File: config.mk
export PLATFORM = asap7
export DESIGN_NAME = video_timing_sync_gen
export DESIGN_NICKNAME = d
export VERILOG_FILES = /design/src/rtl/video_timing_sync_gen.sv
export SDC_FILE = /design/constraint.sdc
export NUM_CORES = 1
export LEC_CHECK = 0
export BUFFER_PORTS_ARGS = -buffer_cell BUFx4_ASAP7_75t_R
export CAP_MARGIN = 30
export CORE_MARGIN = 0.5
export CORE_UTILIZATION = 43
export CORNER = TC
export CTS_CLUSTER_DIAMETER = 50
export CTS_CLUSTER_SIZE = 10
export DETAILED_ROUTE_END_ITERATION = 8
export PLACE_DENSITY = 0.75
export RECOVER_POWER = 100
export SYNTH_ARGS = -nofsm -noshare
export SYNTH_HDL_FRONTEND = slang
export SYNTH_SLANG_ARGS = --single-unit
File: constraint.sdc
# times in ps, capacitances in fF
create_clock -name clk -period 541 [get_ports clk]
set_input_delay 27.05 -clock clk [delete_from_list [all_inputs] [get_ports clk]]
set_output_delay 27.05 -clock clk [all_outputs]
set_load 1 [all_outputs]
File: src/rtl/video_timing_sync_gen.sv
// video_timing_sync_gen
//   Panel timing generator that consumes an Avalon-ST RGB pixel stream and
//   produces HD/VD/DEN plus registered pixel data. The stream is locked to
//   the raster by its startofpacket. Loss of data (underflow) or an sop at
//   the wrong place (misalignment) blanks the output and reports the error.
//   The generator then waits for an sop at raster origin (0,0) to relock.
//
// Ports
//   clk, reset_n          pixel clock, asynchronous active-low reset
//   in_ready/in_valid     Avalon-ST sink handshake
//   in_data               pixel {R,G,B}, COLOR_BITS per channel
//   in_startofpacket      first pixel of a frame
//   in_endofpacket        informational only, unused
//   in_empty              unused
//   rgb_out               registered pixel, zero outside the active area
//   hd, vd                sync outputs, asserted level SYNC_POL
//   den                   data enable
//   frame_start           one-cycle pulse with output pixel (0,0)
//   err_underflow         one-cycle pulse: no pixel at an active position
//   err_align             one-cycle pulse: sop misaligned with (0,0)
//   pattern_sel           (VIDEO_TIMING_PATTERN_EN only) show colour bars
//
// Build option
//   VIDEO_TIMING_PATTERN_EN: adds pattern_sel and an 8-bar colour test
//   pattern. While pattern_sel is high, the stream is stalled and the lock
//   state is frozen.

module video_timing_sync_gen #(
  parameter int COLOR_BITS = 8,
  parameter int H_ACTIVE   = 800,
  parameter int H_FP       = 40,
  parameter int H_SYNC     = 128,
  parameter int H_BP       = 88,
  parameter int V_ACTIVE   = 600,
  parameter int V_FP       = 1,
  parameter int V_SYNC     = 4,
  parameter int V_BP       = 23,
  parameter bit SYNC_POL   = 1'b0
) (
  input  logic                    clk,
  input  logic                    reset_n,
  output logic                    in_ready,
  input  logic                    in_valid,
  input  logic [3*COLOR_BITS-1:0] in_data,
  input  logic                    in_startofpacket,
  input  logic                    in_endofpacket,
  input  logic                    in_empty,
`ifdef VIDEO_TIMING_PATTERN_EN
  input  logic                    pattern_sel,
`endif
  output logic [3*COLOR_BITS-1:0] rgb_out,
  output logic                    hd,
  output logic                    vd,
  output logic                    den,
  output logic                    frame_start,
  output logic                    err_underflow,
  output logic                    err_align
);

  localparam int PW      = 3 * COLOR_BITS;
  localparam int H_TOTAL = H_ACTIVE + H_FP + H_SYNC + H_BP;
  localparam int V_TOTAL = V_ACTIVE + V_FP + V_SYNC + V_BP;
  localparam int HW      = $clog2(H_TOTAL);
  localparam int VW      = $clog2(V_TOTAL);

  localparam logic [HW-1:0] H_LAST   = HW'(H_TOTAL - 1);
  localparam logic [HW-1:0] H_ACT    = HW'(H_ACTIVE);
  localparam logic [HW-1:0] HS_FIRST = HW'(H_ACTIVE + H_FP);
  localparam logic [HW-1:0] HS_LAST  = HW'(H_ACTIVE + H_FP + H_SYNC - 1);
  localparam logic [VW-1:0] V_LAST   = VW'(V_TOTAL - 1);
  localparam logic [VW-1:0] V_ACT    = VW'(V_ACTIVE);
  localparam logic [VW-1:0] VS_FIRST = VW'(V_ACTIVE + V_FP);
  localparam logic [VW-1:0] VS_LAST  = VW'(V_ACTIVE + V_FP + V_SYNC - 1);

  typedef enum logic {
    SEARCH,
    LOCKED
  } state_t;

  state_t        state_q, state_d;
  logic [HW-1:0] h_cnt;
  logic [VW-1:0] v_cnt;
  logic          active, at_origin, hsync, vsync;
  logic          ready_c, show_c, underflow_c, align_c;
  logic [PW-1:0] pix_d;

  // endofpacket and empty carry no timing information.
  logic unused_inputs;
  assign unused_inputs = ^{in_endofpacket, in_empty};

  assign active    = (h_cnt < H_ACT) && (v_cnt < V_ACT);
  assign at_origin = (h_cnt == '0) && (v_cnt == '0);
  assign hsync     = (h_cnt >= HS_FIRST) && (h_cnt <= HS_LAST);
  assign vsync     = (v_cnt >= VS_FIRST) && (v_cnt <= VS_LAST);

`ifdef VIDEO_TIMING_PATTERN_EN
  // Bar index from the horizontal position; narrow panels clamp to width 1.
  localparam int BAR_W = (H_ACTIVE / 8 > 0) ? H_ACTIVE / 8 : 1;
  logic [PW-1:0] bar_rgb;

  always_comb begin
    int bar;
    bar = int'(h_cnt) / BAR_W;
    if (bar > 7) bar = 7;
    // white, yellow, cyan, green, magenta, red, blue, black
    bar_rgb = {{COLOR_BITS{~bar[1]}}, {COLOR_BITS{~bar[2]}}, {COLOR_BITS{~bar[0]}}};
  end
`endif

  // Raster counters free-run regardless of lock state.
  always_ff @(posedge clk or negedge reset_n) begin
    if (!reset_n) begin
      h_cnt <= '0;
      v_cnt <= '0;
    end else if (h_cnt == H_LAST) begin
      // NOTE: non-blocking assignments here so every register samples the
      // pre-edge counter values, independent of statement order.
      h_cnt <= '0;
      v_cnt <= (v_cnt == V_LAST) ? '0 : v_cnt + 1'b1;
    end else begin
      h_cnt <= h_cnt + 1'b1;
    end
  end

  always_comb begin
    // NOTE: every output of this block gets a default first, so no path can
    // leave a value unassigned and infer a latch.
    state_d     = state_q;
    ready_c     = 1'b0;
    show_c      = 1'b0;
    underflow_c = 1'b0;
    align_c     = 1'b0;
    pix_d       = '0;

    case (state_q)
      SEARCH: begin
        if (in_valid) begin
          if (!in_startofpacket) begin
            ready_c = 1'b1;          // discard stray pixels before an sop
          end else if (at_origin) begin
            ready_c = 1'b1;
            show_c  = 1'b1;
            state_d = LOCKED;
          end
          // sop away from origin: hold it until the raster reaches (0,0)
        end
      end
      LOCKED: begin
        if (active) begin
          if (!in_valid) begin
            underflow_c = 1'b1;
            state_d     = SEARCH;
          end else if (in_startofpacket == at_origin) begin
            ready_c = 1'b1;          // sop exactly at origin, plain pixel elsewhere
            show_c  = 1'b1;
          end else begin
            align_c = 1'b1;          // frame too long or too short; keep sop pending
            state_d = SEARCH;
          end
        end
      end
      default: state_d = SEARCH;
    endcase

`ifdef VIDEO_TIMING_PATTERN_EN
    if (pattern_sel) begin
      state_d     = state_q;
      ready_c     = 1'b0;
      show_c      = 1'b0;
      underflow_c = 1'b0;
      align_c     = 1'b0;
    end
`endif

    if (show_c) pix_d = in_data;
`ifdef VIDEO_TIMING_PATTERN_EN
    if (pattern_sel && active) pix_d = bar_rgb;
`endif
  end

  // Gating with reset_n keeps ready low during reset even though the reset
  // state (SEARCH) would otherwise accept non-sop pixels.
  assign in_ready = reset_n && ready_c;

  always_ff @(posedge clk or negedge reset_n) begin
    if (!reset_n) begin
      state_q       <= SEARCH;
      rgb_out       <= '0;
      den           <= 1'b0;
      hd            <= ~SYNC_POL;
      vd            <= ~SYNC_POL;
      frame_start   <= 1'b0;
      err_underflow <= 1'b0;
      err_align     <= 1'b0;
    end else begin
      state_q       <= state_d;
      rgb_out       <= pix_d;
      den           <= active;
      hd            <= hsync ? SYNC_POL : ~SYNC_POL;
      vd            <= vsync ? SYNC_POL : ~SYNC_POL;
      frame_start   <= at_origin;
      err_underflow <= underflow_c;
      err_align     <= align_c;
    end
  end

endmodule

==> results.md, run 1 <==
Worst setup path:
- In this design, the stage delay of the slowest critical-path cell is 95 ps.
- STA classifies the critical path startpoint as a register.
- The worst-path cell with the longest stage delay is DFFASRHQNx1.
- The required time of the worst setup path is 582 ps.
- The total buffers and inverters traversed by the critical path is 0.
- The critical path endpoint category is a register.
- Data on the critical path arrives at its endpoint at 408 ps.
- In this design, the critical path's most frequently occurring cell is AO21x1.
- The family with the most delay on the worst path is simple AND/OR/NAND/NOR gates.
- Walking the worst path, the cells encountered are AND5x1 > AND3x1 > AO21x1 > AO21x1 > AND2x2.
- The critical path in this run is classified as reg2reg.
- The maximum fanout encountered on the critical timing path is 24.

Floorplanning:
- Pin placement for this block handled roughly 60 I/O pins.
- The initial core utilization is 0.435.
- The die is ~10 um wide.
- The die span in y is 9.96 um.
- After floorplanning, the core was sized to cover 79.4 um2.
- The initialized floorplan defines 33 standard-cell rows.
- The die area is 99.1 um2.

Logic synthesis:
- Averaged over all synthesized cells, the footprint is 0.157 um2.
- The most common cell in the synthesized netlist is DFFASRHQNx1.
- The count of state elements after synthesis is 52.
- Of the total synthesized cell area, the portion taken by XOR and XNOR cells is 0.0604.
- Of the total synthesized cell area, the portion taken by full adders, half adders and majority gates is 0.
- The number of different library cells in the post-synthesis netlist is 26.
- The area fraction in compound gates after synthesis is 0.0651.
- After synthesis, the cell types taking the most area are DFFASRHQNx1 (57%), AND2x2 (9.4%), INVx1 (5.2%), XOR2x2 (5.1%), AND4x1 (2.4%).
- After synthesis, the largest family of logic cells by area is simple AND/OR/NAND/NOR gates.
- By count the netlist is led by DFFASRHQNx1 (52), INVx1 (41), AND2x2 (37).
- The largest total area in the synthesized netlist belongs to DFFASRHQNx1.
- Of the total synthesized cell area, the portion taken by AND, OR, NAND and NOR gates is 0.235.
- Of the post-synthesis cell area, the dominant cell type holds 0.571.
- The number of synthesis warnings is 1.
- In the synthesized netlist, the number of instances is 220.
- For this run, the register share of the synthesized area comes to 0.571.
- The cell area that synthesis handed to floorplanning was between 30 and 40 um2.
- The leading register cell type out of synthesis is DFFASRHQNx1.
- The share of synthesized flip-flops with an asynchronous set or reset is 1.00.

Timing:
- The total count of max-transition violations in the final report came to 0.
- The number of failing setup endpoints in the final timing report is 0.
- The number of failing hold endpoints at the final stage came to 0.
- Dividing the final minimum period by the clock period gives 0.679.
- The clock skew is 7.04 ps.
- The highest attainable clock frequency is 2720 MHz.
- In the final timing run, aggregate negative setup slack is 0 ps.
- Setup repair after global routing left no endpoint under its margin.
- The final critical delay including setup and external delays is 367 ps.
- Headroom to the max-slew limit came out at 0.271.
- At the pin with the least slew margin, the transition time is about 230 ps.

Place:
- The number of placed instances with taps included is between 300 and 400.
- The detailed placement HPWL is 400 um.
- The final estimated routing congestion in global placement is about 0.53.
- The total of buffers placed on input and output ports is 58.

Routing:
- The number of optimization iterations in the first detailed-route pass is 3.
- The number of remaining DRC errors is 0.
- The routed wirelength normalized by instance count is approximately 1.4 um.
- After detailed routing, the number of vias per cell comes to ~5.5.
- In this run the remaining antenna-violating nets after routing total 0.
- The detailed router finished its first iteration with 60 violations.
- Detailed routing inserted a total of ~2400 vias.
- The sum of routed wire length over all layers is between 500 and 600 um.

Final layout:
- The proportion of layout cells with a drive suffix above 1 is 0.461.
- The filler cell count is just over 400.
- At the end of the flow, the number of nets in the layout was 398.
- The final instance count without filler cells is 435.
- The antenna cell count is 0.
- The largest registers in the layout are rgb_out (24), h_cnt (11), v_cnt (10).
- The number of flip-flops under the largest register name is 24.
- The area growth from synthesis to layout is 37.7%.
- The register containing the most flip-flops in the final layout is rgb_out.

Clock network:
- Post-CTS repair changed the size of 0 cells.
- The root buffer cell is BUFx2.
- For the worst-skew pair, the clock arrives at the later sink with an insertion delay of 59 ps.
- The clock-pin slew on the worst setup and hold paths is about 49 ps.
- The number of post-CTS setup repair buffers is 0.
- The H-tree was split into 2 levels.
- Clock tree synthesis inserted a total of 5 buffers.
- TritonCTS built the clock tree.
- In this run the deepest clock path goes through 2 buffers.
- The number of sinks on the clock net is 52.

Flow run:
- The total of max-cap violations is 0.

Worst hold path:
- The path type of the worst min-delay path is in2reg.

Global route:
- Summed over all layers, the global routing overflow is 0.
- The first-pass GRT wire length is 972 um.
- The maximum number of pins on one net before global-route repair is 54.
- The overall fraction of global-route tracks in use is 0.0749.
- The number of global-route vias before repair is 2255.

Pwr:
- The post-layout total power is 131 uW.
- The power per standard cell area is around 2800 nW/um2.
- The leakage component of the power is 0.0393 uW.
- VDD sags by at most 1230 uV.

Status:
- The run finished with clean final reports.
==> cell usage in the layout, fill, tap and decap left out, drive strengths merged, types with 6 or more instances in the layout <==
cell,instances
OR2,8
AND3,7
OR4,6
INV,43
AND2,37
AO21,8
AND4,8
OR3,6
XOR2,11
BUF,103
TIEHI,52
DFFASRHQN,52
==> worst min-delay path: cells and delay by family <==
| kind | cells | cell delay [ps] |
|---|---|---|
| buffers and inverters | 2 | 39 |
| AND/OR/NAND/NOR | 1 | 19 |
==> metrics by stage <==
stage                     instance area, um2  utilization  hold slack (ps)  setup slack [ps]
after floorplan                         36.7            -            0.382               207
after global routing                    47.5        0.598           0.0198               158
after CTS                               46.7        0.588             1.34               174
final                                   47.5        0.598             2.02               174
after global placement                  44.0        0.555             55.7               183
after detailed placement                44.0        0.555             55.8               183
==> repair_timing <==
item / in CTS / in global routing
endpoints found under the hold margin: 75 / 11
hold buffers: 28 / 11
endpoints found under the setup margin: 0 / 0
==> report_power, final <==
part           internal [uW]  total, uW  leakage (uW)  switching, uW
Sequential              64.5       64.5       0.00770              0
Clock                   13.5       50.2      0.000639           36.7
Combinational           8.57       16.0        0.0309           7.41
==> cell families after synthesis <==
family,after synthesis
AND/OR/NAND/NOR,86
flip-flops,52
buffers and inverters,48
AO/OA/AOI/OAI,20
XOR/XNOR,13
other,1
==> final timing paths <==
check / from / endpoint / slack, ps / cells after the start
max reg2reg: h_cnt[7] / rgb_out[13] / 174 / 5
min: in_data[1] / rgb_out[1] / 2 / 3
max: h_cnt[7] / rgb_out[13] / 174 / 5
max in group asynchronous: reset_n / vd / 402 / 3
min in group asynchronous: reset_n / err_align / 35 / 3
min reg2reg: h_cnt[0] / h_cnt[0] / 67 / 0
==> final cells by class <==
class	instances	area, um2	area share
Timing Repair Buffer	97	8.73	0.184
Clock buffer	6	0.437	0.00921
Multi-Input combinational cell	119	12.4	0.262
Inverter	41	1.79	0.0378
Tie cell	52	2.27	0.0479
Clock inverter	2	0.190	0.00399
Sequential cell	52	19.7	0.415
Tap cell	66	1.92	0.0405
==> per-layer routing <==
layer / global-route usage / part of all wire / routed length, um / vias to the layer above
M1: - / - / - / 940
M2: 0.167 / 0.36 / 212 / 1278
M3: 0.150 / 0.51 / 300 / 129
M4: 0.0253 / 0.095 / 56 / 31
M5: 0.0241 / 0.034 / 20 / 0
M6: 0 / 0 / 0 / 0
M7: 0 / 0 / 0 / -
No activity file was read; power rests on OpenSTA's default activity.
==> inputs of run 2 (changes only) <==
==> constraint.sdc (replaced) <==
# times in ps, capacitances in fF
create_clock -name clk -period 340 [get_ports clk]
set_input_delay 17 -clock clk [delete_from_list [all_inputs] [get_ports clk]]
set_output_delay 17 -clock clk [all_outputs]
set_load 1 [all_outputs]
==> run 2 against run 1 <==
- flip-flop and latch count unchanged
- clock-buffer cell count up 1
- power up 68%
- clock power up 74%
- sequential share of layout area down 2.9 points
- critical path depth up 2
- critical path type unchanged
- highest routed layer unchanged
==> results.md, run 2 (synthesis results as in run 1) <==
Place:
- The final estimated routing congestion in global placement came to 0.524 (-0.98%).
- The detailed placement HPWL is 433 um (+8.1%).
- The total of buffers placed on input and output ports was 58 (unchanged).

Global route:
- The overall fraction of global-route tracks in use is 0.0915 (+0.0166).
- The number of global-route vias before repair came to 2568 (+14%).
- The total congestion overflow after global routing was 0 (unchanged).
- The first-pass GRT wire length came to 1150 um (+18%).
- The maximum number of pins on one net before global-route repair is 51 (-5.6%).

Floorplanning:
- The width of the die came to 9.96 um (unchanged).
- The initial core utilization is 0.435 (unchanged).
- The boundary pin count is 61 (unchanged).
- The die span in y came to 9.96 um (unchanged).
- The die area is 99.1 um2 (unchanged).
- The core footprint is 79.4 um2 (unchanged).
- The site row count came to 33 (unchanged).

Timing:
- The relative slew slack was 0.296 (+0.0252).
- Setup repair after global routing left no endpoint under its margin.
- The transition time at the pin with the least slew margin was 225 ps (-8.08 ps).
- The worst hold slack after final layout is 6.80 ps (+4.78 ps).
- The number of failing hold endpoints at the final stage is 0 (unchanged).
- The highest attainable clock frequency is 3050 MHz (+12%).
- The number of failing setup endpoints in the final timing report is 0 (unchanged).
- The final clock period utilization by the worst path was 0.965 (+0.286).
- The setup total negative slack was 0 ps (unchanged).
- The total count of max-transition violations in the final report came to 0 (unchanged).
- The clock skew is 7.57 ps (+0.535 ps).
- The final critical delay including setup and external delays is 328 ps (-39.1 ps).

Worst setup path:
- The number of cells traversed by the worst register-to-register path is 7 (+2).
- The maximum fanout encountered on the critical timing path came to 9 (-63%).
- The critical path endpoint category is a register.
- Traced cell by cell, the critical path runs through BUFx2 > BUFx2 > NAND3x1 > OR5x1 > OR4x1 > XOR2x2 > AND2x2.
- The required time of the worst setup path is 383 ps (-199 ps).
- Among all stages on the critical path, the largest delay is contributed by OR5x1.
- STA classifies the critical path startpoint as a register.
- In this run the worst setup path begins at h_cnt[5].
- The data arrival time of the critical path came to 371 ps (-37 ps).
- The longest individual stage delay on the worst path was 68 ps (-26 ps).
- The worst setup path is of the reg2reg kind.
- The register-to-register setup slack is 12 ps (-162 ps).
- In this run the critical register-to-register path is launched from h_cnt[5].
- The cell repeated most along the worst path is BUFx2.
- The endpoint of the most critical register-to-register path is v_cnt[6].

Final layout:
- The final net count is 441 (+11%).
- The synthesis-to-finish area growth is 48.1%.
- The number of flip-flops under the largest register name was 24 (unchanged).
- In the final layout, the registers with the most flip-flops are rgb_out (24), h_cnt (11), v_cnt (10).
- The antenna cell count came to 0 (unchanged).
- In the layout the commonest cells are BUFx2 (70), BUFx4 (57), DFFASRHQNx1 (52), TIEHIx1 (52), INVx1 (41).
- The proportion of layout cells with a drive suffix above 1 was 0.519 (+0.0587).
- The fraction of the core area covered by cells at the end of the flow came to 0.644 (+0.0454).
- The library cell used most frequently in the layout, excluding fill and tap cells, is BUFx2.
- Ranked by flip-flop count, first place goes to rgb_out.

Routing:
- The sum of routed wire length over all layers was 687 um (+17%).
- The number of optimization iterations in the first detailed-route pass is 4 (+1).
- The routed wirelength normalized by instance count was 1.44 um (+6.1%).
- The number of vias after detailed routing came to 2621 (+10%).
- The post-detailed-route via-to-cell ratio is 5.48 (+0.30%).
- The number of design-rule violations left by the first detailed-router iteration is 76 (+27%).
- The post-route antenna net violation count is 0 (unchanged).
- The number of remaining DRC errors is 0 (unchanged).

Worst hold path:
- The cell depth of the worst min-delay path was 5 (+2).
- The end of the worst hold path is err_underflow.
- In this run the worst hold path is classified as in2reg.
- The hold path startpoint is in_valid.

Pwr:
- The switching share of power is 0.314 (-0.0239).
- The switching power of the nets was 68.7 uW (+56%).
- The post-layout total power is 219 uW (+68%).
- The leakage component of the power is 0.0457 uW (+17%).
- The share of power burned in registers came to 0.468 (-0.025).
- The peak supply drop was 1410 uV (+14%).
- The portion of total power attributed to the clock network is 0.398 (+0.014).
- The power per standard cell area came to 4290 nW/um2 (+56%).
- The combinational group share of total power came to 0.134 (+0.011).
- The internal power is 150 uW (+74%).

Flow run:
- The total of max-cap violations is 0 (unchanged).

Clock network:
- The number of buffers added by the clock tree synthesis step is 5 (unchanged).
- The number of buffers on the longest clock path is 2 (unchanged).
- The TritonCTS clock tree is done.
- The later-pin clock latency in the skew report is 59 ps (about the same).
- The number of sinks on the clock net is 52 (unchanged).
- The root buffer cell is BUFx2.
- The clock-pin slew on the worst setup and hold paths came to 48 ps (about the same).
- The level count of the clock H-tree is 2 (unchanged).

Status:
- The flow ran to the end, and the final reports show no timing, DRC or antenna violations.
[run 2: cell count changes in the layout (fill, tap and decap cells not counted), sizes merged]
cell,previous run,this run
BUF,103,147
INV,43,42
[run 2: critical path: cells and delay by family, from the launching register on]
family        cells  cell delay [ps]
simple gates      4              152
flops             1               68
buf+inv           2               52
xor+xnor          1               36
[run 2: per-stage QoR]
stage | std cells | setup slack (ps) | instance area [um2]
2_1_floorplan | 271 | 6.34 | 36.7
3_3_place_gp | 402 | 26.7 | 45.3
3_5_place_dp | 402 | 24.6 | 45.3
4_1_cts | 471 | 2.72 | 50.6
5_1_grt | 478 | 4.37 | 51.1
6_report | 478 | 11.9 | 51.1
[run 2: routing by layer]
| layer | vias up | wire length [um] | track usage |
|---|---|---|---|
| M1 | 1026 | - | - |
| M2 | 1415 | 229 | 0.187 |
| M3 | 145 | 372 | 0.202 |
| M4 | 35 | 60 | 0.0253 |
| M5 | 0 | 24 | 0.0293 |
| M6 | 0 | 0 | 0 |
| M7 | - | 0 | 0 |
[run 2: final cells by class]
cell class | instances | area [um2]
Fill cell | 367 | 28.3
Timing Repair Buffer | 140 | 12.2
Inverter | 41 | 1.79
Clock buffer | 7 | 0.642
Tie cell | 52 | 2.27
Tap cell | 66 | 1.92
Sequential cell | 52 | 19.7
Multi-Input combinational cell | 119 | 12.4
Clock inverter | 1 | 0.0729
[run 2: how the worst max path moves through the flow]
| stage | slack [ps] | to | cells after the start |
|---|---|---|---|
| 3_3_place_gp | 27 | v_cnt[6] | 5 |
| 5_1_grt | 4 | rgb_out[19] | 7 |
| 4_1_cts | 3 | in_ready | 5 |
| 6_report | 12 | v_cnt[6] | 7 |
| 3_5_place_dp | 25 | v_cnt[6] | 5 |
| 2_1_floorplan | 6 | v_cnt[6] | 6 |
[run 2: repair_timing]
item                                    4_1_cts  5_1_grt
endpoints found under the hold margin        79        0
resized for setup                             0        2
endpoints found under the setup margin        1        1
pin swaps                                     0        2
setup buffers                                 5        7
hold buffers                                 56        0
[run 2: power by group through the flow]
stage                     clock, uW  combinational (uW)  sequential (uW)
after floorplan                   0                5.39              107
after global placement            0                17.6              107
after detailed placement          0                17.7              107
after CTS                      88.7                28.6              103
after global routing           93.6                31.0              103
final                          87.1                29.3              103
==> inputs of run 3 (changes only) <==
==> constraint.sdc (replaced) <==
# times in ps, capacitances in fF
create_clock -name clk -period 420 [get_ports clk]
set_input_delay 21 -clock clk [delete_from_list [all_inputs] [get_ports clk]]
set_output_delay 21 -clock clk [all_outputs]
set_load 1 [all_outputs]
==> run 3 against run 2 <==
- critical path depth down 2
- register-to-register slack better by 44 ps
- sequential share of layout area up 1.7 points
- worst hold slack better by 1.8 ps
- via count down 5.8%
- die area unchanged
- wire length down 8.0%
- first-iteration DRC count down 18%
- worst setup slack better by 44 ps
- final area down 4.1%
- critical path type unchanged
- critical endpoint unchanged
==> results.md, run 3 (synthesis results as in run 1) <==
Status:
- The run finished with clean final reports.

Timing:
- The clock skew is 6.53 ps (-1.04 ps).
- The number of failing hold endpoints at the final stage is 0 (unchanged).
- The number of failing setup endpoints in the final timing report is 0 (unchanged).
- The relative slew slack is 0.439 (+0.143).
- The total count of max-transition violations in the final report is 0 (unchanged).
- Setup repair after global routing left no endpoint under its margin.
- The worst hold slack after final layout came to 8.64 ps (+1.84 ps).
- The transition time at the pin with the least slew margin is 179 ps (-45.8 ps).
- The final clock period utilization by the worst path came to 0.867 (-0.0981).
- The worst path setup slack after routing came to 55.9 ps (+44.0 ps).
- The final critical delay including setup and external delays is 364 ps (+36.0 ps).
- The setup total negative slack is 0 ps (unchanged).
- The highest attainable clock frequency came to 2750 MHz (-9.9%).

Final layout:
- The antenna cell count is 0 (unchanged).
- Relative to the synthesized area, the layout overhead comes to 42.0%.
- The number of flip-flops under the largest register name was 24 (unchanged).
- The library cells used most frequently in the layout, excluding fill and tap cells, are BUFx2 (64), BUFx4 (57), DFFASRHQNx1 (52), TIEHIx1 (52), INVx1 (41).
- The filler cell count is 383 (+4.4%).
- The proportion of layout cells with a drive suffix above 1 is 0.487 (-0.0323).
- The total area of multi-input combinational cells is 12.4 um2 (-0.12%).
- The largest registers in the layout are rgb_out (24), h_cnt (11), v_cnt (10).
- The final instance count without filler cells was 454 (-5.0%).
- Counting flops per register, the top entry is rgb_out.
- The final net count was 417 (-5.4%).
- The sequential standard cell area was 19.7 um2 (unchanged).
- The most frequent standard cell in the layout excluding fill and tap cells is BUFx2.

Floorplanning:
- The die span in y came to 9.96 um (unchanged).
- The boundary pin count was 61 (unchanged).
- The initial core utilization is 0.435 (unchanged).
- The site row count is 33 (unchanged).
- The width of the die is 9.96 um (unchanged).
- The core footprint is 79.4 um2 (unchanged).
- The die area is 99.1 um2 (unchanged).

Clock network:
- The number of post-CTS setup repair buffers is 0 (-5).
- The root buffer cell chosen for the clock tree is BUFx2.
- The level count of the clock H-tree is 2 (unchanged).
- The number of instances resized during post-cts repair came to 0 (unchanged).
- The number of buffers on the longest clock path came to 2 (unchanged).
- The later-pin clock latency in the skew report is 58 ps (-2 ps).
- The number of buffers added by the clock tree synthesis step came to 5 (unchanged).
- The clock-pin slew on the worst setup and hold paths is 44 ps (-4 ps).
- The number of sinks on the clock net is 52 (unchanged).
- The count of hold buffers inserted by post-cts repair is 55 (-1.8%).
- The TritonCTS clock tree is done.

Pwr:
- The leakage component of the power came to 0.0410 uW (-10%).
- The power per standard cell area came to 3610 nW/um2 (-16%).
- The peak supply drop came to 1140 uV (-19%).

Worst setup path:
- The maximum fanout encountered on the critical timing path is 9 (unchanged).
- In this design, the largest share of critical-path delay is due to simple AND/OR/NAND/NOR gates.
- The total buffers and inverters traversed by the critical path is 0 (-2).
- Among the stages of the critical path, the cell type that occurs most often is OR5x1.
- STA classifies the critical path endpoint as a register.
- The worst-path cell with the longest stage delay is DFFASRHQNx1.
- Traced cell by cell, the critical path runs through OR5x1 > OR5x1 > OR4x1 > XOR2x2 > AND2x2.
- The data arrival time of the critical path is 406 ps (+35 ps).
- The required time of the worst setup path is 461 ps (+79 ps).
- The longest individual stage delay on the worst path is 87 ps (+18 ps).
- STA classifies the critical path startpoint as a register.
- The type of the setup path with the least slack is reg2reg.

Flow run:
- The total of max-cap violations came to 0 (unchanged).

Global route:
- The maximum number of pins on one net before global-route repair is 42 (-18%).
- The first-pass GRT wire length is 1070 um (-7.1%).
- The overall fraction of global-route tracks in use is 0.0837 (-0.00774).
- The total congestion overflow after global routing is 0 (unchanged).
- The number of global-route vias before repair was 2399 (-6.6%).

Routing:
- The M4 wirelength from detailed routing is 60 um (unchanged).
- The routed wirelength normalized by instance count is 1.39 um (-3.1%).
- The post-detailed-route via-to-cell ratio is 5.44 (-0.86%).
- The sum of routed wire segments on M2 is 223 um (-2.6%).
- The number of design-rule violations left by the first detailed-router iteration came to 62 (-18%).
- The number of vias after detailed routing was 2468 (-5.8%).
- The post-route antenna net violation count came to 0 (unchanged).
- The routed wire length on M3 is 328 um (-12%).
- The sum of routed wire length over all layers is 632 um (-8.0%).
- The number of optimization iterations in the first detailed-route pass is 4 (unchanged).
- The number of remaining DRC errors is 0 (unchanged).

Place:
- The total of buffers placed on input and output ports came to 58 (unchanged).
- The post-placement worst setup slack is 67.9 ps (+43.3 ps).
- The final estimated routing congestion in global placement is 0.531 (+1.4%).
- The number of placed instances with taps included is 391 (-2.7%).
- The detailed placement HPWL is 421 um (-2.7%).

Worst hold path:
- The path type of the worst min-delay path is in2async.
run 3: cell types whose count changed in the layout (fill, tap and decap cells not counted), sizes merged:
| cell | delta |
|---|---|
| BUF | -24 |
run 3: per-stage QoR:
step	cell area, um2	total power (uW)	util
floorplan	36.7	90.8	-
global placement	44.3	101	0.558
detailed placement	44.3	101	0.558
CTS	49.0	177	0.618
global route	49.0	183	0.617
finish	49.0	177	0.617
run 3: path summary, 6_finish.rpt:
| kind | from | to | slack, ps | cells after the start |
|---|---|---|---|---|
| max | h_cnt[1] | v_cnt[6] | 56 | 5 |
| min | reset_n | v_cnt[6] | 9 | 4 |
| max reg2reg | h_cnt[1] | v_cnt[6] | 56 | 5 |
| min reg2reg | v_cnt[8] | v_cnt[8] | 68 | 1 |
| max in group asynchronous | reset_n | v_cnt[8] | 290 | 5 |
| min in group clk | in_data[8] | rgb_out[8] | 14 | 4 |
run 3: tightest hold or removal path, cell delays in order:
cell and delay (ps):
BUFx2 13, BUFx2 15, BUFx2 15, BUFx2 36
run 3: cell type report:
type,count,share of cell area
Inverter,41,0.0366
Sequential cell,52,0.403
Tap cell,66,0.0393
Clock inverter,1,0.00149
Multi-Input combinational cell,119,0.254
Timing Repair Buffer,116,0.207
Tie cell,52,0.0464
Clock buffer,7,0.0131
run 3: power breakdown:
part / internal (uW) / total (uW) / switching, uW
logic: 12.9 / 23.3 / 10.4
clock network: 25.5 / 70.3 / 44.8
registers: 83.1 / 83.1 / 0
total: 121 / 177 / 55.2
run 3: layer usage:
metal	global-route usage	part of all wire
M3	0.179	0.52
M7	0	0
M2	0.180	0.35
M5	0.0250	0.032
M6	0	0
M4	0.0232	0.095
